==> config.mk <==
export PLATFORM = ihp-sg13g2
export DESIGN_NAME = ntt_seq_ctrl_flat
export DESIGN_NICKNAME = d
export VERILOG_FILES = /design/src/rtl/ntt_seq_ctrl_pkg.sv /design/src/rtl/ntt_seq_ctrl_if.sv /design/src/rtl/ntt_out_fifo.sv /design/src/rtl/ntt_seq_ctrl.sv /design/src/flat_wrapper.sv
export SDC_FILE = /design/constraint.sdc
export NUM_CORES = 1
export LEC_CHECK = 0
export ABC_AREA = 1
export BUFFER_PORTS_ARGS = -buffer_cell sg13g2_buf_2
export CORE_MARGIN = 20
export CORE_UTILIZATION = 51
export CTS_CLUSTER_DIAMETER = 80
export DETAILED_ROUTE_END_ITERATION = 8
export PLACE_DENSITY = 0.82
export SLEW_MARGIN = 20
export SYNTH_ARGS = -nofsm -noshare
export SYNTH_HDL_FRONTEND = slang
export SYNTH_SLANG_ARGS = --single-unit
==> constraint.sdc <==
create_clock -name clk -period 1.73 [get_ports clk]
set_input_delay 0.0865 -clock clk [delete_from_list [all_inputs] [get_ports clk]]
set_output_delay 0.0865 -clock clk [all_outputs]
set_load 0.01 [all_outputs]
==> src/rtl/ntt_seq_ctrl_pkg.sv <==
// Shared constants for the NTT load/transform/unload sequencer.
// Also holds the FSM state encoding and a FIFO-level helper.
package ntt_seq_ctrl_pkg;

    localparam int NTT_N   = 256;
    localparam int NTT_Q   = 8380417;
    localparam int NTT_AW  = 16;
    localparam int NTT_DW  = 24;
    localparam int NTT_TMO = 65535;

    localparam logic [2:0] ST_IDLE   = 3'd0;
    localparam logic [2:0] ST_LOAD   = 3'd1;
    localparam logic [2:0] ST_KICK   = 3'd2;
    localparam logic [2:0] ST_WAIT   = 3'd3;
    localparam logic [2:0] ST_UNLOAD = 3'd4;
    localparam logic [2:0] ST_FIN    = 3'd5;

    function automatic logic [1:0] fifo_level(input logic full, input logic empty);
        return full ? 2'd2 : (empty ? 2'd0 : 2'd1);
    endfunction

endpackage

==> src/rtl/ntt_seq_ctrl_if.sv <==
// Command, coefficient stream, result stream, memory port-0 and NTT engine handshake.
// The slave modport is the sequencer; the master modport is its environment.
interface ntt_seq_ctrl_if
    import ntt_seq_ctrl_pkg::*;
#(
    parameter int AW = NTT_AW,
    parameter int DW = NTT_DW
);
    logic          cmd_start;
    logic [AW-1:0] base_addr;
    logic          in_valid;
    logic          in_ready;
    logic [DW-1:0] in_data;
    logic          out_valid;
    logic          out_ready;
    logic [DW-1:0] out_data;
    logic          busy;
    logic          done;
    logic          err_range;
    logic          err_tmo;
    logic          load_mem;
    logic [AW-1:0] mem_A;
    logic [DW-1:0] mem_D;
    logic          mem_WEB;
    logic [DW-1:0] mem_Q;
    logic          start_NTT;
    logic          done_NTT;

    modport master (
        output cmd_start, base_addr, in_valid, in_data, out_ready, mem_Q, done_NTT,
        input  in_ready, out_valid, out_data, busy, done, err_range, err_tmo,
               load_mem, mem_A, mem_D, mem_WEB, start_NTT
    );

    modport slave (
        input  cmd_start, base_addr, in_valid, in_data, out_ready, mem_Q, done_NTT,
        output in_ready, out_valid, out_data, busy, done, err_range, err_tmo,
               load_mem, mem_A, mem_D, mem_WEB, start_NTT
    );
endinterface

==> src/rtl/ntt_out_fifo.sv <==
// Two-entry result FIFO; the head is always visible on pop_data.
// A pop is honoured only when not empty, a push at full only together with a pop.
module ntt_out_fifo #(
    parameter int DW = 24
) (
    input  logic          clk,
    input  logic          rst_n,
    input  logic          push,
    input  logic [DW-1:0] push_data,
    input  logic          pop,
    output logic [DW-1:0] pop_data,
    output logic          full,
    output logic          empty
);

    logic [DW-1:0] mem_q [2];
    logic [DW-1:0] mem_d [2];
    logic          rd_ptr_q, rd_ptr_d;
    logic          wr_ptr_q, wr_ptr_d;
    logic [1:0]    cnt_q, cnt_d;
    logic          push_ok, pop_ok;

    assign full     = (cnt_q == 2'd2);
    assign empty    = (cnt_q == 2'd0);
    assign pop_data = mem_q[rd_ptr_q];

    always_comb begin
        // NOTE: every next-state value starts from its current value, so no path leaves it unassigned (no latch).
        mem_d    = mem_q;
        rd_ptr_d = rd_ptr_q;
        wr_ptr_d = wr_ptr_q;
        cnt_d    = cnt_q;
        pop_ok   = pop & ~empty;
        push_ok  = push & (~full | pop_ok);
        if (push_ok) begin
            mem_d[wr_ptr_q] = push_data;
            wr_ptr_d        = ~wr_ptr_q;
        end
        if (pop_ok) begin
            rd_ptr_d = ~rd_ptr_q;
        end
        case ({push_ok, pop_ok})
            2'b10:   cnt_d = cnt_q + 2'd1;
            2'b01:   cnt_d = cnt_q - 2'd1;
            default: cnt_d = cnt_q;
        endcase
    end

    // NOTE: state uses non-blocking assignments so all flops update together at the edge.
    always_ff @(posedge clk or negedge rst_n) begin
        if (!rst_n) begin
            // NOTE: the two entries are reset because the head drives out_data, which must read 0 in reset.
            mem_q[0] <= '0;
            mem_q[1] <= '0;
            rd_ptr_q <= 1'b0;
            wr_ptr_q <= 1'b0;
            cnt_q    <= 2'd0;
        end else begin
            mem_q    <= mem_d;
            rd_ptr_q <= rd_ptr_d;
            wr_ptr_q <= wr_ptr_d;
            cnt_q    <= cnt_d;
        end
    end

endmodule

==> src/rtl/ntt_seq_ctrl.sv <==
// Sequencer: streams N coefficients into memory, kicks the NTT engine with a watchdog,
// then streams the transformed polynomial back out through a 2-entry FIFO.
module ntt_seq_ctrl
    import ntt_seq_ctrl_pkg::*;
#(
    parameter int N   = NTT_N,
    parameter int Q   = NTT_Q,
    parameter int AW  = NTT_AW,
    parameter int DW  = NTT_DW,
    parameter int TMO = NTT_TMO
) (
    input logic          clk,
    input logic          rst_n,
    ntt_seq_ctrl_if.slave bus
);

    localparam int CW = $clog2(N + 1);
    localparam int WW = $clog2(TMO + 1);

    logic [2:0]    state_q, state_d;
    logic [AW-1:0] base_q, base_d;
    logic [AW-1:0] mem_a_q, mem_a_d;
    logic [DW-1:0] mem_d_q, mem_d_d;
    logic          mem_web_q, mem_web_d;
    logic [CW-1:0] cnt_q, cnt_d;
    logic [CW-1:0] out_cnt_q, out_cnt_d;
    logic [WW-1:0] wdog_q, wdog_d;
    logic          err_range_q, err_range_d;
    logic          err_tmo_q, err_tmo_d;
    logic          rd_pend_q, rd_pend_d;

    logic          fifo_full, fifo_empty, fifo_pop;
    logic [1:0]    fifo_lvl;
    logic          in_fire, rd_issue;
    logic [DW-1:0] fifo_head;

    assign in_fire  = bus.in_valid & bus.in_ready;
    assign fifo_pop = bus.out_valid & bus.out_ready;
    assign fifo_lvl = fifo_level(fifo_full, fifo_empty);

    // A read may issue when the FIFO is guaranteed a free slot by the time its data returns,
    // counting a pop happening this same cycle; this keeps one word per cycle under full flow.
    assign rd_issue = (state_q == ST_UNLOAD) && (cnt_q != CW'(N)) &&
                      (({1'b0, fifo_lvl} + {2'b00, rd_pend_q}) <= (3'd1 + {2'b00, fifo_pop}));

    assign bus.busy      = (state_q != ST_IDLE);
    assign bus.done      = (state_q == ST_FIN);
    assign bus.in_ready  = (state_q == ST_LOAD) && (cnt_q < CW'(N));
    assign bus.start_NTT = (state_q == ST_KICK);
    assign bus.load_mem  = (state_q == ST_LOAD) || (state_q == ST_UNLOAD);
    assign bus.mem_A     = (state_q == ST_UNLOAD) ? (base_q + AW'(cnt_q)) : mem_a_q;
    assign bus.mem_D     = mem_d_q;
    assign bus.mem_WEB   = mem_web_q;
    assign bus.err_range = err_range_q;
    assign bus.err_tmo   = err_tmo_q;
    assign bus.out_valid = ~fifo_empty;
    assign bus.out_data  = fifo_head;

    always_comb begin
        state_d     = state_q;
        base_d      = base_q;
        mem_a_d     = mem_a_q;
        mem_d_d     = mem_d_q;
        mem_web_d   = 1'b1;
        cnt_d       = cnt_q;
        out_cnt_d   = out_cnt_q;
        wdog_d      = wdog_q;
        err_range_d = err_range_q;
        err_tmo_d   = err_tmo_q;
        rd_pend_d   = rd_issue;
        case (state_q)
            ST_IDLE: begin
                if (bus.cmd_start) begin
                    base_d      = bus.base_addr;
                    err_range_d = 1'b0;
                    err_tmo_d   = 1'b0;
                    cnt_d       = '0;
                    out_cnt_d   = '0;
                    wdog_d      = '0;
                    state_d     = ST_LOAD;
                end
            end
            ST_LOAD: begin
                if (in_fire) begin
                    mem_a_d   = base_q + AW'(cnt_q);
                    mem_d_d   = bus.in_data;
                    mem_web_d = 1'b0;
                    cnt_d     = cnt_q + CW'(1);
                    if (bus.in_data >= DW'(Q)) begin
                        err_range_d = 1'b1;
                    end
                end else if (cnt_q == CW'(N)) begin
                    // The last registered write is on the port during this cycle.
                    cnt_d   = '0;
                    state_d = ST_KICK;
                end
            end
            ST_KICK: begin
                wdog_d  = '0;
                state_d = ST_WAIT;
            end
            ST_WAIT: begin
                if (bus.done_NTT) begin
                    state_d = ST_UNLOAD;
                end else if (wdog_q == WW'(TMO - 1)) begin
                    err_tmo_d = 1'b1;
                    state_d   = ST_FIN;
                end else begin
                    wdog_d = wdog_q + WW'(1);
                end
            end
            ST_UNLOAD: begin
                if (rd_issue) begin
                    cnt_d = cnt_q + CW'(1);
                end
                if (fifo_pop) begin
                    out_cnt_d = out_cnt_q + CW'(1);
                    if (out_cnt_q == CW'(N - 1)) begin
                        state_d = ST_FIN;
                    end
                end
            end
            ST_FIN:  state_d = ST_IDLE;
            default: state_d = ST_IDLE;
        endcase
    end

    always_ff @(posedge clk or negedge rst_n) begin
        if (!rst_n) begin
            state_q     <= ST_IDLE;
            base_q      <= '0;
            mem_a_q     <= '0;
            mem_d_q     <= '0;
            mem_web_q   <= 1'b1;
            cnt_q       <= '0;
            out_cnt_q   <= '0;
            wdog_q      <= '0;
            err_range_q <= 1'b0;
            err_tmo_q   <= 1'b0;
            rd_pend_q   <= 1'b0;
        end else begin
            state_q     <= state_d;
            base_q      <= base_d;
            mem_a_q     <= mem_a_d;
            mem_d_q     <= mem_d_d;
            mem_web_q   <= mem_web_d;
            cnt_q       <= cnt_d;
            out_cnt_q   <= out_cnt_d;
            wdog_q      <= wdog_d;
            err_range_q <= err_range_d;
            err_tmo_q   <= err_tmo_d;
            rd_pend_q   <= rd_pend_d;
        end
    end

    ntt_out_fifo #(.DW(DW)) u_fifo (
        .clk       (clk),
        .rst_n     (rst_n),
        .push      (rd_pend_q),
        .push_data (bus.mem_Q),
        .pop       (fifo_pop),
        .pop_data  (fifo_head),
        .full      (fifo_full),
        .empty     (fifo_empty)
    );

endmodule
==> src/flat_wrapper.sv <==
// flat-port wrapper written by rule: the top's interface ports become plain ports
module ntt_seq_ctrl_flat import ntt_seq_ctrl_pkg::*;
#(
    parameter int N   = NTT_N,
    parameter int Q   = NTT_Q,
    parameter int AW  = NTT_AW,
    parameter int DW  = NTT_DW,
    parameter int TMO = NTT_TMO
)
  (clk, rst_n, bus_cmd_start, bus_base_addr, bus_in_valid, bus_in_data, bus_out_ready, bus_mem_Q, bus_done_NTT, bus_in_ready, bus_out_valid, bus_out_data, bus_busy, bus_done, bus_err_range, bus_err_tmo, bus_load_mem, bus_mem_A, bus_mem_D, bus_mem_WEB, bus_start_NTT);
  ntt_seq_ctrl_if #(.AW(AW), .DW(DW)) bus_i ();
  input logic clk;
  input logic rst_n;
  input wire logic [$bits(bus_i.cmd_start)-1:0] bus_cmd_start;
  input wire logic [$bits(bus_i.base_addr)-1:0] bus_base_addr;
  input wire logic [$bits(bus_i.in_valid)-1:0] bus_in_valid;
  input wire logic [$bits(bus_i.in_data)-1:0] bus_in_data;
  input wire logic [$bits(bus_i.out_ready)-1:0] bus_out_ready;
  input wire logic [$bits(bus_i.mem_Q)-1:0] bus_mem_Q;
  input wire logic [$bits(bus_i.done_NTT)-1:0] bus_done_NTT;
  output wire logic [$bits(bus_i.in_ready)-1:0] bus_in_ready;
  output wire logic [$bits(bus_i.out_valid)-1:0] bus_out_valid;
  output wire logic [$bits(bus_i.out_data)-1:0] bus_out_data;
  output wire logic [$bits(bus_i.busy)-1:0] bus_busy;
  output wire logic [$bits(bus_i.done)-1:0] bus_done;
  output wire logic [$bits(bus_i.err_range)-1:0] bus_err_range;
  output wire logic [$bits(bus_i.err_tmo)-1:0] bus_err_tmo;
  output wire logic [$bits(bus_i.load_mem)-1:0] bus_load_mem;
  output wire logic [$bits(bus_i.mem_A)-1:0] bus_mem_A;
  output wire logic [$bits(bus_i.mem_D)-1:0] bus_mem_D;
  output wire logic [$bits(bus_i.mem_WEB)-1:0] bus_mem_WEB;
  output wire logic [$bits(bus_i.start_NTT)-1:0] bus_start_NTT;
  assign bus_i.cmd_start = bus_cmd_start;
  assign bus_i.base_addr = bus_base_addr;
  assign bus_i.in_valid = bus_in_valid;
  assign bus_i.in_data = bus_in_data;
  assign bus_i.out_ready = bus_out_ready;
  assign bus_i.mem_Q = bus_mem_Q;
  assign bus_i.done_NTT = bus_done_NTT;
  assign bus_in_ready = bus_i.in_ready;
  assign bus_out_valid = bus_i.out_valid;
  assign bus_out_data = bus_i.out_data;
  assign bus_busy = bus_i.busy;
  assign bus_done = bus_i.done;
  assign bus_err_range = bus_i.err_range;
  assign bus_err_tmo = bus_i.err_tmo;
  assign bus_load_mem = bus_i.load_mem;
  assign bus_mem_A = bus_i.mem_A;
  assign bus_mem_D = bus_i.mem_D;
  assign bus_mem_WEB = bus_i.mem_WEB;
  assign bus_start_NTT = bus_i.start_NTT;
  ntt_seq_ctrl #(.N(N), .Q(Q), .AW(AW), .DW(DW), .TMO(TMO)) u_core (.clk(clk), .rst_n(rst_n), .bus(bus_i));
endmodule
==> ihp-sg13g2_excerpts/config.mk <==
# Some lines of ihp-sg13g2/config.mk
# The design's config.mk overrides what is set with ?=.
export DONT_USE_CELLS += \
sg13g2_lgcp_1 \
sg13g2_sighold \
sg13g2_slgcp_1 \
sg13g2_dfrbp_2
export IO_PLACER_V ?= Metal2
export IO_PLACER_H ?= Metal3
export MIN_ROUTING_LAYER    ?= Metal2
export MAX_ROUTING_LAYER    ?= Metal5
==> ihp-sg13g2_excerpts/tech.lef <==
# Some lines of ihp-sg13g2/lef/sg13g2_tech.lef
LAYER Metal2
  TYPE ROUTING ;
  DIRECTION VERTICAL ;
  PITCH 0.48 ;
  WIDTH 0.20 ;
END Metal2
LAYER Metal3
  TYPE ROUTING ;
  DIRECTION HORIZONTAL ;
  PITCH 0.42 ;
  WIDTH 0.20 ;
END Metal3
LAYER Metal4
  TYPE ROUTING ;
  DIRECTION VERTICAL ;
  PITCH 0.48 ;
  WIDTH 0.20 ;
END Metal4
LAYER Metal5
  TYPE ROUTING ;
  DIRECTION HORIZONTAL ;
  PITCH 0.42 ;
  WIDTH 0.20 ;
END Metal5
# Some lines of ihp-sg13g2/lef/sg13g2_stdcell.lef
SITE CoreSite
  CLASS CORE ;
  SIZE 0.48 BY 3.78 ;
END CoreSite
==> ihp-sg13g2_excerpts/setRC.tcl <==
# Some lines of ihp-sg13g2/setRC.tcl
# Resistance in kohm and capacitance in pF, per um of wire. Final timing uses extracted values instead.
set_layer_rc -layer Metal2 -resistance 2.53519E-03 -capacitance 1.69121E-04
set_layer_rc -layer Metal3 -resistance 1.54329E-03 -capacitance 1.82832E-04
set_layer_rc -layer Metal4 -resistance 6.31424E-04 -capacitance 1.66454E-04
set_layer_rc -layer Metal5 -resistance 6.84051E-04 -capacitance 8.57431E-05
set_wire_rc -signal -resistance 2.07259E-03 -capacitance 1.73072E-04
set_wire_rc -clock -resistance 2.48603E-03 -capacitance 1.44812E-04
==> ihp-sg13g2_excerpts/cells.lib <==
/* Excerpt of the cell library that the flow read, with its values unchanged. It holds, for a
   selection of cell families, the type with the most instances after synthesis (run 1). It also
   covers part of the worst setup path after synthesis (run 1). Some of that path's arcs have their
   delay table, with only the index points near the path's slews and loads. Everything else is left
   out. */
/* ihp-sg13g2/lib/sg13g2_stdcell_typ_1p20V_25C.lib */
library (sg13g2_stdcell_typ_1p20V_25C) {
  delay_model : table_lookup;
  capacitive_load_unit (1,pf);
  leakage_power_unit : "1pW";
  time_unit : "1ns";
  voltage_unit : "1V";
  input_threshold_pct_fall : 50;
  input_threshold_pct_rise : 50;
  nom_temperature : 25;
  nom_voltage : 1.2;
  output_threshold_pct_fall : 50;
  output_threshold_pct_rise : 50;
  slew_lower_threshold_pct_fall : 20;
  slew_lower_threshold_pct_rise : 20;
  slew_upper_threshold_pct_fall : 80;
  slew_upper_threshold_pct_rise : 80;
  operating_conditions (sg13g2_stdcell_typ_1p20V_25C) {
    process : 1;
    temperature : 25;
    voltage : 1.2;
  }
  lu_table_template (TIMING_DELAY_7x7ds1) {
    variable_1 : input_net_transition;
    variable_2 : total_output_net_capacitance;
  }
  cell (sg13g2_buf_8) {
    area : 23.5872;
    pin (X) {
      direction : "output";
      function : "A";
      timing () {
        related_pin : "A";
        timing_sense : positive_unate;
        timing_type : combinational;
        cell_rise (TIMING_DELAY_7x7ds1) {
          index_1 ("0.0186, 0.0966, 0.174");
          index_2 ("0.001, 0.1872, 0.312");
          values ( \
            "0.0558704, 0.128711, 0.172578", \
            "0.0936785, 0.167695, 0.211413", \
            "0.118276, 0.194256, 0.23788" \
          );
        }
      }
    }
    pin (A) {
      direction : "input";
      capacitance : 0.00856578;
      rise_capacitance : 0.00870885;
      fall_capacitance : 0.00842272;
    }
  }
  cell (sg13g2_dfrbpq_1) {
    area : 48.9888;
    cell_leakage_power : 510.516;
    pin (Q) {
      direction : "output";
      function : "IQ";
      timing () {
        related_pin : "CLK";
        timing_sense : non_unate;
        timing_type : rising_edge;
        cell_rise (TIMING_DELAY_7x7ds1) {
          index_1 ("0.0186, 0.0966, 0.174");
          index_2 ("0.001, 0.0234");
          values ( \
            "0.156312, 0.221556", \
            "0.193883, 0.259702", \
            "0.219552, 0.28525" \
          );
        }
      }
    }
    pin (CLK) {
      direction : "input";
      capacitance : 0.00276968;
      rise_capacitance : 0.00296935;
      fall_capacitance : 0.00253673;
    }
    pin (D) {
      direction : "input";
      capacitance : 0.00141962;
      rise_capacitance : 0.00140953;
      fall_capacitance : 0.00142972;
    }
    pin (RESET_B) {
      direction : "input";
      capacitance : 0.00508666;
      rise_capacitance : 0.00509659;
      fall_capacitance : 0.00507838;
    }
    ff (IQ,IQN) {
      clear : "RESET_B'";
      clocked_on : "CLK";
      next_state : "D";
    }
  }
  cell (sg13g2_inv_1) {
    area : 5.4432;
    cell_leakage_power : 63.0032;
    pin (Y) {
      direction : "output";
      function : "!(A)";
    }
    pin (A) {
      direction : "input";
      capacitance : 0.00286745;
      rise_capacitance : 0.0029192;
      fall_capacitance : 0.00281571;
    }
  }
  cell (sg13g2_nand2_1) {
    area : 7.2576;
    cell_leakage_power : 81.2456;
    pin (Y) {
      direction : "output";
      function : "!(A*B)";
    }
    pin (A) {
      direction : "input";
      capacitance : 0.00288593;
      rise_capacitance : 0.00292764;
      fall_capacitance : 0.00284422;
    }
    pin (B) {
      direction : "input";
      capacitance : 0.00297812;
      rise_capacitance : 0.00309603;
      fall_capacitance : 0.0028602;
    }
  }
  cell (sg13g2_nand2_2) {
    area : 10.8864;
    pin (Y) {
      direction : "output";
      function : "!(A*B)";
      timing () {
        related_pin : "A";
        timing_sense : negative_unate;
        timing_type : combinational;
        cell_rise (TIMING_DELAY_7x7ds1) {
          index_1 ("0.0186, 0.0966, 0.174");
          index_2 ("0.001, 0.0468, 0.078");
          values ( \
            "0.0204448, 0.0866931, 0.130066", \
            "0.0389719, 0.129352, 0.17423", \
            "0.0479238, 0.162963, 0.213153" \
          );
        }
      }
    }
    pin (A) {
      direction : "input";
      capacitance : 0.00559162;
      rise_capacitance : 0.00568422;
      fall_capacitance : 0.00549903;
    }
    pin (B) {
      direction : "input";
      capacitance : 0.00571313;
      rise_capacitance : 0.00595231;
      fall_capacitance : 0.00547395;
    }
  }
  cell (sg13g2_o21ai_1) {
    area : 9.072;
    pin (Y) {
      direction : "output";
      function : "!((A1+A2)*B1)";
      timing () {
        related_pin : "A1";
        timing_sense : negative_unate;
        timing_type : combinational;
        cell_rise (TIMING_DELAY_7x7ds1) {
          index_1 ("0.0186, 0.0966");
          index_2 ("0.001, 0.0234, 0.039");
          values ( \
            "0.0668415, 0.223627, 0.330984", \
            "0.0953483, 0.256032, 0.363672" \
          );
        }
      }
    }
    pin (A1) {
      direction : "input";
      capacitance : 0.00337155;
      rise_capacitance : 0.00346418;
      fall_capacitance : 0.00327892;
    }
    pin (A2) {
      direction : "input";
      capacitance : 0.0033406;
      rise_capacitance : 0.00352754;
      fall_capacitance : 0.00315366;
    }
    pin (B1) {
      direction : "input";
      capacitance : 0.00320963;
      rise_capacitance : 0.00329962;
      fall_capacitance : 0.00311964;
    }
  }
}
After elaboration in Yosys (flattened, before gate mapping)
Cells that the tools add are included.
{"block": "totals", "ff_bits": 149, "latch_bits": 0, "mem_bits_rw": 0, "romBits": 0, "out_inout_bits": 73, "memories": 0}
{"block": "classes", "addsub": 8, "multipliers": 0, "div_mod_pow": 0, "order_cmp": 6, "eq_ne": 25, "shifts": 0, "mux": 38, "n_bitwise": 11, "reduce_logical": 22}
{"op": "$mux W24", "count": 4}
{"op": "$mux W16", "count": 4}
{"op": "$bwmux W48", "count": 1}
{"op": "$pmux W16 S3", "count": 1}
{"op": "$mux W9", "count": 5}
{"op": "$pmux W9 S3", "count": 1}
{"op": "$demux W24 S1", "count": 1}
{"op": "$ge A24 B23 Y1 const B", "count": 1}
{"op": "$mux W3", "count": 7}
{"op": "$add A9 B1 Y9 const B", "count": 2}
{"op": "$pmux W9 S2", "count": 1}
{"op": "$add A16 B1 Y16 const B", "count": 1}
{"op": "$add A16 B9 Y16", "count": 1}
{"op": "$eq A16 B16 Y1 const B", "count": 1}
{"op": "$reduce_and A4 Y1", "count": 4}
{"op": "$pmux W3 S5", "count": 1}
{"op": "$ne A2 B2 Y1 const B", "count": 7}
{"op": "$eq A9 B8 Y1 const B", "count": 1}
{"op": "$eq A9 B9 Y1 const B", "count": 1}
{"op": "$lt A9 B9 Y1 const B", "count": 1}
{"op": "$ne A9 B9 Y1 const B", "count": 1}
{"op": "$reduce_bool A3 Y1", "count": 3}
{"op": "$mux W1", "count": 8}
{"op": "$ne A2 B1 Y1 const B", "count": 4}
{"op": "28 further kinds", "count": 48}

Longest topological paths before layout
Gate-level depths: netlist (run 1).
{"block": "depth", "word_depth": 8, "depth_mapped": 19, "depth_no_buf": 18}

Hierarchy
A second synthesis (run 1) with hierarchy kept.
{"block": "unflattened", "cells_unflattened": 841, "hier_area_um2": 13569.7}
{"mod": "ntt_seq_ctrl", "n_inst": 1, "cells_per_inst": 573, "area_each_um2": 8855.9}
{"mod": "ntt_out_fifo", "n_inst": 1, "cells_per_inst": 268, "area_each_um2": 4713.8}

Worst setup path before layout (run 1)
OpenSTA, ideal clock, no wires.
{"block": "synth_path", "path_type": "register to output", "startpoint": "register u_core.cnt_q[0]", "endpoint": "output port bus_mem_A[15]", "t_arrival_ns": 1.543, "required_ns": 1.643, "slack_ns": 0.100, "stages_incl_launch_ff": 19, "cell_sequence": "dfrbpq_1 -> buf_8 -> nand2_2 -> o21ai_1 -> nand2_2 -> nand2_2 -> nand2_2 -> nand2_2 -> nand2_2 -> nand2_2 -> nand3_1 -> nand2_2 -> nand2_2 -> nand2_2 -> nand3_1 -> nor3_2 -> nand3_1 -> nand3_1 -> nand2_1"}
{"block": "synth_via", "elab_chain_len": 2}
{"element": "start, declared", "line_no": "ntt_seq_ctrl.sv:25", "text": "logic [CW-1:0] cnt_q, cnt_d;"}
{"element": "start signal, assigned", "line_no": "ntt_seq_ctrl.sv:147", "text": "cnt_q <= cnt_d;"}
{"element": "$add A16 B9 Y16", "line_no": "ntt_seq_ctrl.sv:51", "text": "assign bus.mem_A = (state_q == ST_UNLOAD) ? (base_q + AW'(cnt_q)) : mem_a_q;"}
{"element": "$mux W16", "line_no": "ntt_seq_ctrl.sv:51"}
{"element": "end, declared", "line_no": "flat_wrapper.sv:29", "text": "output wire logic [$bits(bus_i.mem_A)-1:0] bus_mem_A;"}
No other way between the ends.

Worst setup path after layout (run 1)
{"block": "layout_path", "startpoint": "register u_core.base_q[0]", "endpoint": "output port bus_mem_A[14]"}
{"block": "layout_via", "elab_chain_len": 2}
{"element": "start, declared", "line_no": "ntt_seq_ctrl.sv:21", "text": "logic [AW-1:0] base_q, base_d;"}
{"element": "start signal, assigned", "line_no": "ntt_seq_ctrl.sv:143", "text": "base_q <= base_d;"}
{"element": "$add A16 B9 Y16", "line_no": "ntt_seq_ctrl.sv:51"}
{"element": "$mux W16", "line_no": "ntt_seq_ctrl.sv:51"}
No other way between the ends.

Use of the excerpt's cells after synthesis (run 1)
{"cell": "dfrbpq_1", "count": 149, "area_um2": 7299.3}
{"cell": "nand2_1", "count": 132, "area_um2": 958.0}
{"cell": "inv_1", "count": 105, "area_um2": 571.5}
{"cell": "o21ai_1", "count": 90, "area_um2": 816.5}
{"cell": "nand2_2", "count": 13, "area_um2": 141.5}
{"cell": "buf_8", "count": 1, "area_um2": 23.6}
{"cell": "other types (25)", "count": 319, "area_um2": 3320.2}
{"cell": "all cells", "count": 809, "area_um2": 13130.7}

Worst setup path after synthesis (run 1), arc by arc
OpenSTA, ideal clock, no wires.
{"block": "synth_path_start", "path_type": "register to output", "launch_clk_at_ns": 0.0000}
{"cell": "dfrbpq_1", "arc": "CLK->Q", "edges": "rise->rise", "input_slew_ns": 0.0000, "fanout": 1, "load_cap_pF": 0.0087, "arc_delay_ns": 0.1698}
{"cell": "buf_8", "arc": "A->X", "edges": "rise->rise", "input_slew_ns": 0.0467, "fanout": 6, "load_cap_pF": 0.0236, "arc_delay_ns": 0.0784}
{"cell": "nand2_2", "arc": "A->Y", "edges": "rise->fall", "input_slew_ns": 0.0265, "fanout": 2, "load_cap_pF": 0.0089, "arc_delay_ns": 0.0475}
{"cell": "o21ai_1", "arc": "A1->Y", "edges": "fall->rise", "input_slew_ns": 0.0431, "fanout": 2, "load_cap_pF": 0.0108, "arc_delay_ns": 0.1449}
{"cell": "nand2_2", "arc": "A->Y", "edges": "rise->fall", "input_slew_ns": 0.1423, "fanout": 1, "load_cap_pF": 0.0055, "arc_delay_ns": 0.0689}
{"cell": "nand2_2", "arc": "A->Y", "edges": "fall->rise", "input_slew_ns": 0.0500, "fanout": 2, "load_cap_pF": 0.0108, "arc_delay_ns": 0.0442}
{"cell": "nand2_2", "arc": "A->Y", "edges": "rise->fall", "input_slew_ns": 0.0412, "fanout": 1, "load_cap_pF": 0.0055, "arc_delay_ns": 0.0443}
{"cell": "nand2_2", "arc": "A->Y", "edges": "fall->rise", "input_slew_ns": 0.0407, "fanout": 2, "load_cap_pF": 0.0108, "arc_delay_ns": 0.0413}
{"cell": "nand2_2", "arc": "A->Y", "edges": "rise->fall", "input_slew_ns": 0.0416, "fanout": 2, "load_cap_pF": 0.0083, "arc_delay_ns": 0.0510}
{"cell": "nand2_2", "arc": "A->Y", "edges": "fall->rise", "input_slew_ns": 0.0411, "fanout": 2, "load_cap_pF": 0.0058, "arc_delay_ns": 0.0335}
{"cell": "nand3_1", "arc": "A->Y", "edges": "rise->fall", "input_slew_ns": 0.0279, "fanout": 2, "load_cap_pF": 0.0083, "arc_delay_ns": 0.0921}
{"cell": "nand2_2", "arc": "A->Y", "edges": "fall->rise", "input_slew_ns": 0.0939, "fanout": 1, "load_cap_pF": 0.0057, "arc_delay_ns": 0.0475}
{"cell": "nand2_2", "arc": "A->Y", "edges": "rise->fall", "input_slew_ns": 0.0368, "fanout": 2, "load_cap_pF": 0.0106, "arc_delay_ns": 0.0547}
{"cell": "nand2_2", "arc": "A->Y", "edges": "fall->rise", "input_slew_ns": 0.0465, "fanout": 4, "load_cap_pF": 0.0116, "arc_delay_ns": 0.0444}
{"cell": "nand3_1", "arc": "A->Y", "edges": "rise->fall", "input_slew_ns": 0.0451, "fanout": 4, "load_cap_pF": 0.0165, "arc_delay_ns": 0.1498}
{"cell": "nor3_2", "arc": "C->Y", "edges": "fall->rise", "input_slew_ns": 0.1594, "fanout": 5, "load_cap_pF": 0.0189, "arc_delay_ns": 0.1695}
{"cell": "nand3_1", "arc": "A->Y", "edges": "rise->fall", "input_slew_ns": 0.1679, "fanout": 2, "load_cap_pF": 0.0058, "arc_delay_ns": 0.1198}
{"cell": "nand3_1", "arc": "B->Y", "edges": "fall->rise", "input_slew_ns": 0.0957, "fanout": 1, "load_cap_pF": 0.0029, "arc_delay_ns": 0.0636}
{"cell": "nand2_1", "arc": "A->Y", "edges": "rise->fall", "input_slew_ns": 0.0445, "fanout": 1, "load_cap_pF": 0.0100, "arc_delay_ns": 0.0780}
{"block": "synth_capture", "t_arrival_ns": 1.5431, "required_ns": 1.6435, "slack_ns": 0.1004}

==> flow_metrics.tcl, run 1 <==
set metrics [dict create \
    timing.rr.end "u_core.mem_a_q[10]" \
    cts_tree "done" \
    tns_ns -4.049 \
    numClockSinks 149 \
    worstMarginPinSlew_ns 0.2996 \
    drt_pass1_iterations 4 \
    dieHeight_um 200.5 \
    clock.fmax_mhz 452.2 \
    p_comb_share_pct 32.5 \
    min_from "bus_in_valid" \
    rrSetupSlack_ns -0.23 \
    routedWlPerCell_um 28.98 \
    htree_levels 5 \
    synth_compound_area_share_pct 10.16 \
    hp-class "input pin to flop" \
    max-cap-violations 0 \
    rsz0062_at_grt "true" \
    powerDensity_nw_per_um2 903.0 \
    grt_overflow_total 0 \
    p_seq_share_pct 43.1 \
    drt-total-wl_mm 34.89 \
    drc 0 \
    status "finished, violations left" \
    cts-root-buf "buf_8" \
    synth_flop_cell "dfrbpq_1" \
    crit_path_end_kind "output pin" \
    gp_congestion 0.4846 \
    finClkSkew_ns 0.02200 \
    crit-reg2reg-launch "u_core.base_q[0]" \
    worstSetupPathType "flop to output pin" \
    yosysMostFrequentCell "dfrbpq_1" \
    numCtsBuffers 49 \
    ant_nets 0 \
    ios 143 \
    hold_slack_ns 0.1040 \
    power.share.clock_pct 24.5 \
    setup_viol 18 \
    hold_end "u_core.mem_a_q[2]" \
    cts_max_path_buffers 3 \
    yosys-top-cells-area "dfrbpq_1 (56%), nand2_1 (7.3%), mux2_1 (6.2%), o21ai_1 (6.2%), nor2_1 (4.4%)" \
    cp_data_arrival_time_ns 2.12 \
    synth.area.mux_share_pct 6.218 \
    die_w_um 200.5 \
    synth_top_area_share_pct 55.59 \
    max-vdd-ir-drop_mv 21.86 \
    stdcell_area_um2 18230 \
    viasPerCell 6.206 \
    synthSimpleGateAreaFrac_pct 18.97 \
    grt_max_degree 17 \
    num_vias 7472 \
    grt.total_usage_pct 11.39 \
    post-route-util_pct 73.57 \
    syn-num-nets 879 \
    path_clk_slew_ns 0.03 \
    area_delta_synth_final_pct 38.80 \
    synth_comb_area_leader "simple AND/OR/NAND/NOR gates" \
    synth_warnings 1 \
    rows 41 \
    finalMaxSlewViolations 0 \
    internal_power_mw 11.68 \
    antenna_found_initial 1 \
    final_nets 1265 \
    clk_latency_ns 0.38 \
    grt_first_pass_wirelength_mm 52.09 \
    hold_path_depth 4 \
    syn_inst 809 \
    port_buffers 142 \
    dieArea_um2 40180 \
    worst_slack_ns -0.4814 \
    switchingPower_mw 4.779 \
    start_kind "flop" \
    power.leakage_nw 592.2 \
    yosysSeqAreaShare_pct 55.59 \
    core_area_um2 24770 \
    critPathMaxFanout 5 \
    critPathRequiredTime_ns 1.64 \
    slew_headroom_pct 88.05 \
    ys_types 31 \
    fin_crit_ns 2.211 \
    post-dp-hpwl_mm 20.51 \
    fin_crit_sh_pct 127.8 \
    antenna_cells 0 \
    drv_fanout 1 \
    synth-xor-area-share_pct 2.211 \
    synth.top_cells.by_count "dfrbpq_1 (149), nand2_1 (132), inv_1 (105)" \
    tapCellCount 0 \
    netSwitchingFraction_pct 29.04 \
    hold_viol_final 0 \
    ys_seq_elements 149 \
    fillCellCount 934 \
    start_util_pct 53.01 \
    syn_area_um2 13130 \
    violations "fanout limit, setup timing" \
    synth_top_area_cell "dfrbpq_1" \
    drtIter0Drc 641 \
    avgSynthCellArea_um2 16.23 \
    grt_pass1_vias 7288 \
    layout-drive-gt1-share_pct 22.84 \
    ff2ff_path_depth 22 \
    post_dp_cell_area_um2 14780 \
]
==> flip-flops by register name, indices dropped and copies added, names as in the netlist, 3 cells and up <==
register             flops
u_core.u_fifo.mem_q     48
u_core.bus.mem_D        24
u_core.base_q           16
u_core.mem_a_q          16
u_core.wdog_q           16
u_core.cnt_q             9
u_core.out_cnt_q         9
u_core.state_q           3
==> power by group through the flow <==
stage | combinational [mW] | clock (mW) | sequential, mW
after detailed placement | 4.34 | 0 | 7.04
after global placement | 4.24 | 0 | 6.99
after global routing | 5.82 | 4.20 | 7.17
final | 5.34 | 4.03 | 7.09
after CTS | 4.81 | 3.98 | 7.02
after floorplan | 2.65 | 0 | 6.95
==> layout by cell type (no fill, tap or decap), types with 6 or more instances in the layout <==
cell and count:
a21oi_1 45, buf_1 135, buf_16 16, buf_2 159, buf_8 39, dfrbpq_1 143, dfrbpq_2 6, dlygate4sd3_1 67
inv_1 115, mux2_1 45, nand2_1 123, nand2_2 22, nand3_1 21, nand4_1 12, nor2_1 70, nor2_2 14
nor3_1 22, o21ai_1 90, xnor2_1 14, xor2_1 6
==> kinds of logic (layout without fill, tap and decap cells) <==
kind of cell              count (synthesis)  in the layout
muxes                                    45             45
DFF                                     149            149
AOI/OAI and AO/OA                       145            145
xor gates and xnor gates                 20             20
buffers and inverters                   144            539
and+or+nand+nor                         306            306
==> how the worst max path moves through the flow <==
stage                          start       endpoint  slack [ns]  cells after the start
floorplan            u_core.cnt_q[0]  bus_mem_A[15]        0.10                     18
global placement    u_core.base_q[0]  bus_mem_A[15]        0.05                     18
detailed placement  u_core.base_q[0]  bus_mem_A[15]      -0.009                     18
CTS                  u_core.cnt_q[0]  bus_mem_A[15]       -0.31                     20
global route        u_core.base_q[0]  bus_mem_A[15]       -0.64                     19
finish              u_core.base_q[0]  bus_mem_A[14]       -0.48                     20
==> repair_timing <==
| action | CTS | global route |
|---|---|---|
| setup buffers | 94 | 43 |
| resized for setup | 14 | 46 |
| endpoints found under the setup margin | 13 | 61 |
| endpoints found under the hold margin | 93 | 0 |
| hold buffers | 67 | 0 |
| pin swaps | 7 | 23 |
==> routing by layer <==
| layer | global-route usage, % | wire length, um | vias up |
|---|---|---|---|
| Metal1 | - | - | 3530 |
| Metal5 | 0 | 7 | - |
| Metal4 | 1.247 | 3027 | 2 |
| Metal3 | 15.29 | 13360 | 457 |
| Metal2 | 30.96 | 18500 | 3483 |
==> critical path: stages, from the launching register on <==
cell and delay (ns):
dfrbpq_2 0.19, nand2_2 0.06, o21ai_1 0.16, nand2_2 0.08, nand2_2 0.04, nand2_2 0.05, nand2_2 0.05, nand2_2 0.06
nand2_2 0.04, nand3_1 0.13, nand2_2 0.07, nand2_2 0.07, nand2_2 0.04, nand3_1 0.11, nor3_2 0.14, buf_8 0.12
nand2_2 0.05, nand2_2 0.04, nand3_1 0.08, nand2_1 0.05, buf_2 0.10
==> through the flow <==
step	setup WS [ns]	total power [mW]	instances
2_1_floorplan	0.1004	9.605	809
3_3_place_gp	0.05486	11.22	1000
3_5_place_dp	-0.009132	11.38	1000
4_1_cts	-0.3121	15.81	1218
5_1_grt	-0.6421	17.19	1204
6_report	-0.4814	16.46	1204
==> area by class of cell <==
| cell class | count | area, um2 | share of cell area, % |
|---|---|---|---|
| multi-input combinational | 516 | 5033 | 27.62 |
| clock inverter | 11 | 59.88 | 0.3285 |
| sequential | 149 | 7310 | 40.11 |
| clock buffer | 49 | 1504 | 8.253 |
| inverter | 108 | 602.4 | 3.305 |
| timing repair buffer | 371 | 3716 | 20.39 |
Note: power is estimated with default switching activity, not from simulation.
==> run 2: changes to the inputs <==
Settings changed: CORE_ASPECT_RATIO from default to 2, CORE_UTILIZATION 51 to 56, PLACE_DENSITY 0.82 to 0.85.
Clock period 1.73 ns to 2.2 ns, I/O delays scaled along.
==> flow_metrics.tcl, run 2 (synthesis gave the netlist of run 1 again) <==
set metrics [dict create \
    wl_metal4_mm 3.037 \
    gp_congestion 0.5615 \
    start_util_pct 57.44 \
    core_area_um2 22860 \
    drv_fanout 1 \
    critPathMaxFanout 5 \
    clk_latency_ns 0.37 \
    finClkSkew_ns 0.01403 \
    max-cap-violations 0 \
    grt_overflow_total 0 \
    htree_levels 5 \
    clock.fmax_mhz 463.0 \
    violations "fanout limit" \
    hold_viol_final 0 \
    hp-class "input pin to flop" \
    worstSetupPathType "flop to output pin" \
    post_dp_cell_area_um2 14670 \
    fin_crit_sh_pct 98.17 \
    path_clk_slew_ns 0.03 \
    crit_path_end_kind "output pin" \
    fillCellCount 824 \
    grt_max_degree 17 \
    start_kind "flop" \
    largest_register_ffs 48 \
    powerDensity_nw_per_um2 709.5 \
    antenna_cells 0 \
    numCtsBuffers 49 \
    dieArea_um2 38040 \
    mostFrequentLayoutCells "buf_2 (147), dfrbpq_1 (144), nand2_1 (127)" \
    slew_headroom_pct 89.38 \
    grt.total_usage_pct 11.55 \
    mostFrequentLayoutCell "buf_2" \
    cts_max_path_buffers 3 \
    port_buffers 142 \
    cts-root-buf "buf_8" \
    layout-drive-gt1-share_pct 20.47 \
    num_vias 7269 \
    ant_nets 0 \
    antenna_found_initial 0 \
    tapCellCount 0 \
    status "finished, violations left" \
    max-vdd-ir-drop_mv 12.03 \
    final_nets 1219 \
    cts_tree "done" \
    grt_pass1_vias 6665 \
    rsz0062_at_grt "true" \
    area_delta_synth_final_pct 34.88 \
    drtIter0Drc 507 \
    rows 56 \
    routedWlPerCell_um 28.99 \
    wl_metal2_mm 17.61 \
    power.leakage_nw 498.1 \
    worstMarginPinSlew_ns 0.2664 \
    fin_cells 1158 \
    numClockSinks 149 \
    finalMaxSlewViolations 0 \
    drt-total-wl_mm 33.57 \
    ios 143 \
    post-dp-hpwl_mm 21.10 \
    grt_first_pass_wirelength_mm 48.48 \
    critPathRequiredTime_ns 2.09 \
    stdcell_area_um2 17710 \
    cp_data_arrival_time_ns 2.05 \
    dieHeight_um 256.6 \
    dpl.cell_count 988 \
    largest-register "u_core.u_fifo.mem_q" \
    drc 0 \
    fin_crit_ns 2.160 \
    setup_viol 0 \
    wl_metal3_mm 12.86 \
    drt_pass1_iterations 5 \
    die_w_um 148.3 \
    viasPerCell 6.277 \
]
run 2: worst max-delay path: stages (launching register included):
cell and delay [ns]:
dfrbpq_2 0.21, nor2_2 0.05, o21ai_1 0.14, nand2_2 0.08
nand2_2 0.05, nand2_2 0.05, nand2_2 0.04, nand2_2 0.05
nand2_2 0.04, nand3_1 0.11, nand2_2 0.05, nand2_2 0.06
nand2_2 0.04, nand3_1 0.11, buf_1 0.10, buf_2 0.08
o21ai_1 0.13, nand2b_2 0.10, a21oi_2 0.09, buf_2 0.10
run 2: what timing repair did:
| action | in CTS | in global routing |
|---|---|---|
| hold endpoints to repair | 93 | 0 |
| pin swaps | 4 | 12 |
| setup buffers | 30 | 23 |
| gates resized for setup | 5 | 12 |
| endpoints found under the setup margin | 4 | 9 |
| hold buffers | 66 | 0 |
run 2: cell type report:
cell class,count,area (um2),area share (%)
clock buffer,49,1504,8.493
clock inverter,11,59.88,0.3381
inverter,108,596.9,3.371
multi-input combinational,516,4961,28.01
sequential,149,7308,41.27
timing repair buffer,325,3280,18.52
run 2: stage by stage:
stage,hold WS [ns],TNS [ns],total power [mW],util [%],setup slack (ns)
after global placement,0.2700,0,8.802,64.19,0.2242
after global routing,0.01690,-0.6589,13.09,77.47,-0.1510
after floorplan,0.2070,0,7.553,-,0.5469
after CTS,0.008405,0,12.24,76.75,0.002252
after detailed placement,0.2782,0,8.906,64.19,0.1697
final,0.02514,0,12.56,77.47,0.04035
run 2: worst paths after layout:
path | from | to | slack (ns) | cells past startpoint
worst min-delay path | bus_done_NTT | u_core.bus.err_tmo | 0.03 | 4
worst min register to register | u_core.out_cnt_q[7] | u_core.out_cnt_q[7] | 0.29 | 2
worst max register to register | u_core.state_q[0] | u_core.cnt_q[8] | 0.19 | 13
max in group asynchronous | rst_n | u_core.wdog_q[13] | 1.09 | 5
min in group asynchronous | rst_n | u_core.mem_a_q[5] | 0.36 | 2
worst max-delay path | u_core.cnt_q[1] | bus_mem_A[12] | 0.04 | 19
run 2: routing by layer:
layer	GRT usage [%]	share of wire, %	vias to the layer above
Metal1	-	-	3440
Metal2	32.16	52	3373
Metal3	15.12	38	441
Metal4	1.092	9.0	15
Metal5	0	0.20	-
run 2: power by group:
part           switching [mW]  total (mW)  internal (mW)
Clock                   0.987        3.16           2.17
Combinational            2.17        3.82           1.65
Sequential              0.442        5.59           5.15
Total                    3.60        12.6           8.96
==> run 3: changes to the inputs <==
Settings changed: CORE_UTILIZATION 56 to 50, HOLD_SLACK_MARGIN from default to 0.06, PLACE_DENSITY 0.85 to 0.77.
==> flow_metrics.tcl, run 3 (synthesis gave the netlist of run 1 again) <==
set metrics [dict create \
    pre_cts_slack_ns 0.2132 \
    cp_top_family "simple AND/OR/NAND/NOR gates" \
    antenna_found_initial 0 \
    grt_max_degree 17 \
    viasPerCell 5.856 \
    crit-reg2reg-launch "u_core.state_q[0]" \
    clk_latency_ns 0.37 \
    layout-drive-gt1-share_pct 20.23 \
    worst-path-buf-inv 2 \
    numCtsBuffers 49 \
    cp_slowest_cell "dfrbpq_2" \
    stdcell_area_um2 17610 \
    grt.total_usage_pct 9.926 \
    largest-register "u_core.u_fifo.mem_q" \
    hold_viol_final 0 \
    start_kind "flop" \
    grt_first_pass_wirelength_mm 46.79 \
    hp-class "input pin to async pin" \
    grt_pass1_vias 6582 \
    final_nets 1203 \
    cts_max_path_buffers 3 \
    regArea_um2 7305 \
    post-dp-hpwl_mm 20.93 \
    drt_pass1_iterations 8 \
    setup_viol 0 \
    die_w_um 154.6 \
    power.leakage_nw 643.4 \
    numClockSinks 149 \
    ff2ff_path_depth 12 \
    antenna_cells 0 \
    worstMarginPinSlew_ns 0.3508 \
    timing.rr.end "u_core.bus.err_range" \
    violations "fanout limit" \
    ant_nets 0 \
    finalMaxSlewViolations 0 \
    ios 143 \
    fin_crit_sh_pct 97.88 \
    finClkSkew_ns 0.006702 \
    fin_crit_ns 2.153 \
    rsz0062_at_grt "true" \
    gp_congestion 0.5589 \
    tapCellCount 0 \
    cp_cell_sequence "nand2_2 -> o21ai_1 -> nand2_2 -> nand2_2 -> nand2_2 -> nand2_2 -> nand2_2 -> nand2_2 -> nand3_1 -> nand2_2 -> nand2_2 -> nand2_2 -> nand3_1 -> nor3_2 -> buf_8 -> nand2_2 -> nand2_2 -> nand3_1 -> nand2_2 -> buf_8" \
    drc 0 \
    cts_tree "done" \
    num_vias 6688 \
    status "finished, violations left" \
    drv_fanout 1 \
    area_delta_synth_final_pct 34.13 \
    path_clk_slew_ns 0.03 \
    clock.fmax_mhz 464.4 \
    critPathMaxFanout 5 \
    max-vdd-ir-drop_mv 13.92 \
    mostFrequentLayoutCells "dfrbpq_1 (146), buf_2 (145), nand2_1 (128)" \
    crit_path_end_kind "output pin" \
    multi_input_area_um2 4950 \
    rrSetupSlack_ns 0.24 \
    powerDensity_nw_per_um2 698.0 \
    htree_levels 5 \
    start_util_pct 51.54 \
    cp_data_arrival_time_ns 2.04 \
    post_dp_cell_area_um2 14670 \
    cts-root-buf "buf_8" \
    path_common_cell "nand2_2" \
    port_buffers 142 \
    critPathMaxStageDelay_ns 0.20 \
    worst_slack_ns 0.04664 \
    critPathRequiredTime_ns 2.09 \
    dieHeight_um 269.2 \
    setup.worst_path.start "u_core.base_q[0]" \
    slew_headroom_pct 86.01 \
    crit_cells 20 \
    grt_overflow_total 0 \
    crit_end "bus_mem_A[15]" \
    core_area_um2 25480 \
    drtIter0Drc 390 \
    largest_register_ffs 48 \
    fillCellCount 1133 \
    rows 59 \
    max-cap-violations 0 \
    routedWlPerCell_um 26.69 \
    worstSetupPathType "flop to output pin" \
    drt-total-wl_mm 30.48 \
    mostFrequentLayoutCell "dfrbpq_1" \
    dieArea_um2 41610 \
]
-- run 3: changes by cell type in the layout (fill, tap and decap cells not counted), sizes merged --
cell / previous run / this run
buf: 308 / 289
dlygate4sd3: 66 / 69
-- run 3: worst min-delay path by stage --
stage	startpoint	cells past startpoint	to	slack, ns
after floorplan	rst_n	0	u_core.base_q[0]	0.21
after global placement	bus_base_addr[7]	3	u_core.base_q[7]	0.27
after detailed placement	bus_base_addr[7]	3	u_core.base_q[7]	0.28
after CTS	rst_n	2	u_core.mem_a_q[3]	0.09
after global routing	rst_n	2	u_core.mem_a_q[3]	0.10
final	rst_n	2	u_core.mem_a_q[3]	0.12
-- run 3: routing by layer --
metal | wire length [um] | vias to the layer above | share of wire (%) | GRT usage [%]
Metal1 | - | 3412 | - | -
Metal2 | 16990 | 3066 | 56 | 27.97
Metal3 | 12220 | 208 | 40 | 13.34
Metal4 | 1258 | 2 | 4.1 | 0.1090
Metal5 | 4 | - | 0.013 | 0
-- run 3: what timing repair did --
item | 4_1_cts | 5_1_grt
pin swaps | 2 | 5
resized for setup | 1 | 10
endpoints found under the setup margin | 4 | 9
setup buffers | 18 | 12
hold endpoints to repair | 94 | 0
hold buffers | 69 | 0
-- run 3: through the flow --
step	total power, mW	hold slack (ns)	instances	TNS, ns	utilization [%]
final	12.29	0.1159	1142	0	69.13
after global placement	8.771	0.2743	988	0	57.58
after CTS	12.17	0.09361	1135	0	68.72
after global routing	12.89	0.1023	1142	-0.2537	69.13
after detailed placement	8.867	0.2799	988	0	57.58
after floorplan	7.553	0.2070	809	0	-
-- run 3: cell type report --
| cell class | instances | share of cell area (%) |
|---|---|---|
| Clock inverter | 11 | 0.3400 |
| Timing Repair Buffer | 309 | 18.15 |
| Sequential cell | 149 | 41.48 |
| Inverter | 108 | 3.389 |
| Multi-Input combinational cell | 516 | 28.10 |
| Clock buffer | 49 | 8.540 |
-- run 3: power breakdown --
group | total, mW | internal [mW] | switching (mW)
logic | 3.60 | 1.60 | 2.01
clock network | 3.13 | 2.17 | 0.966
registers | 5.56 | 5.14 | 0.411
total | 12.3 | 8.91 | 3.39
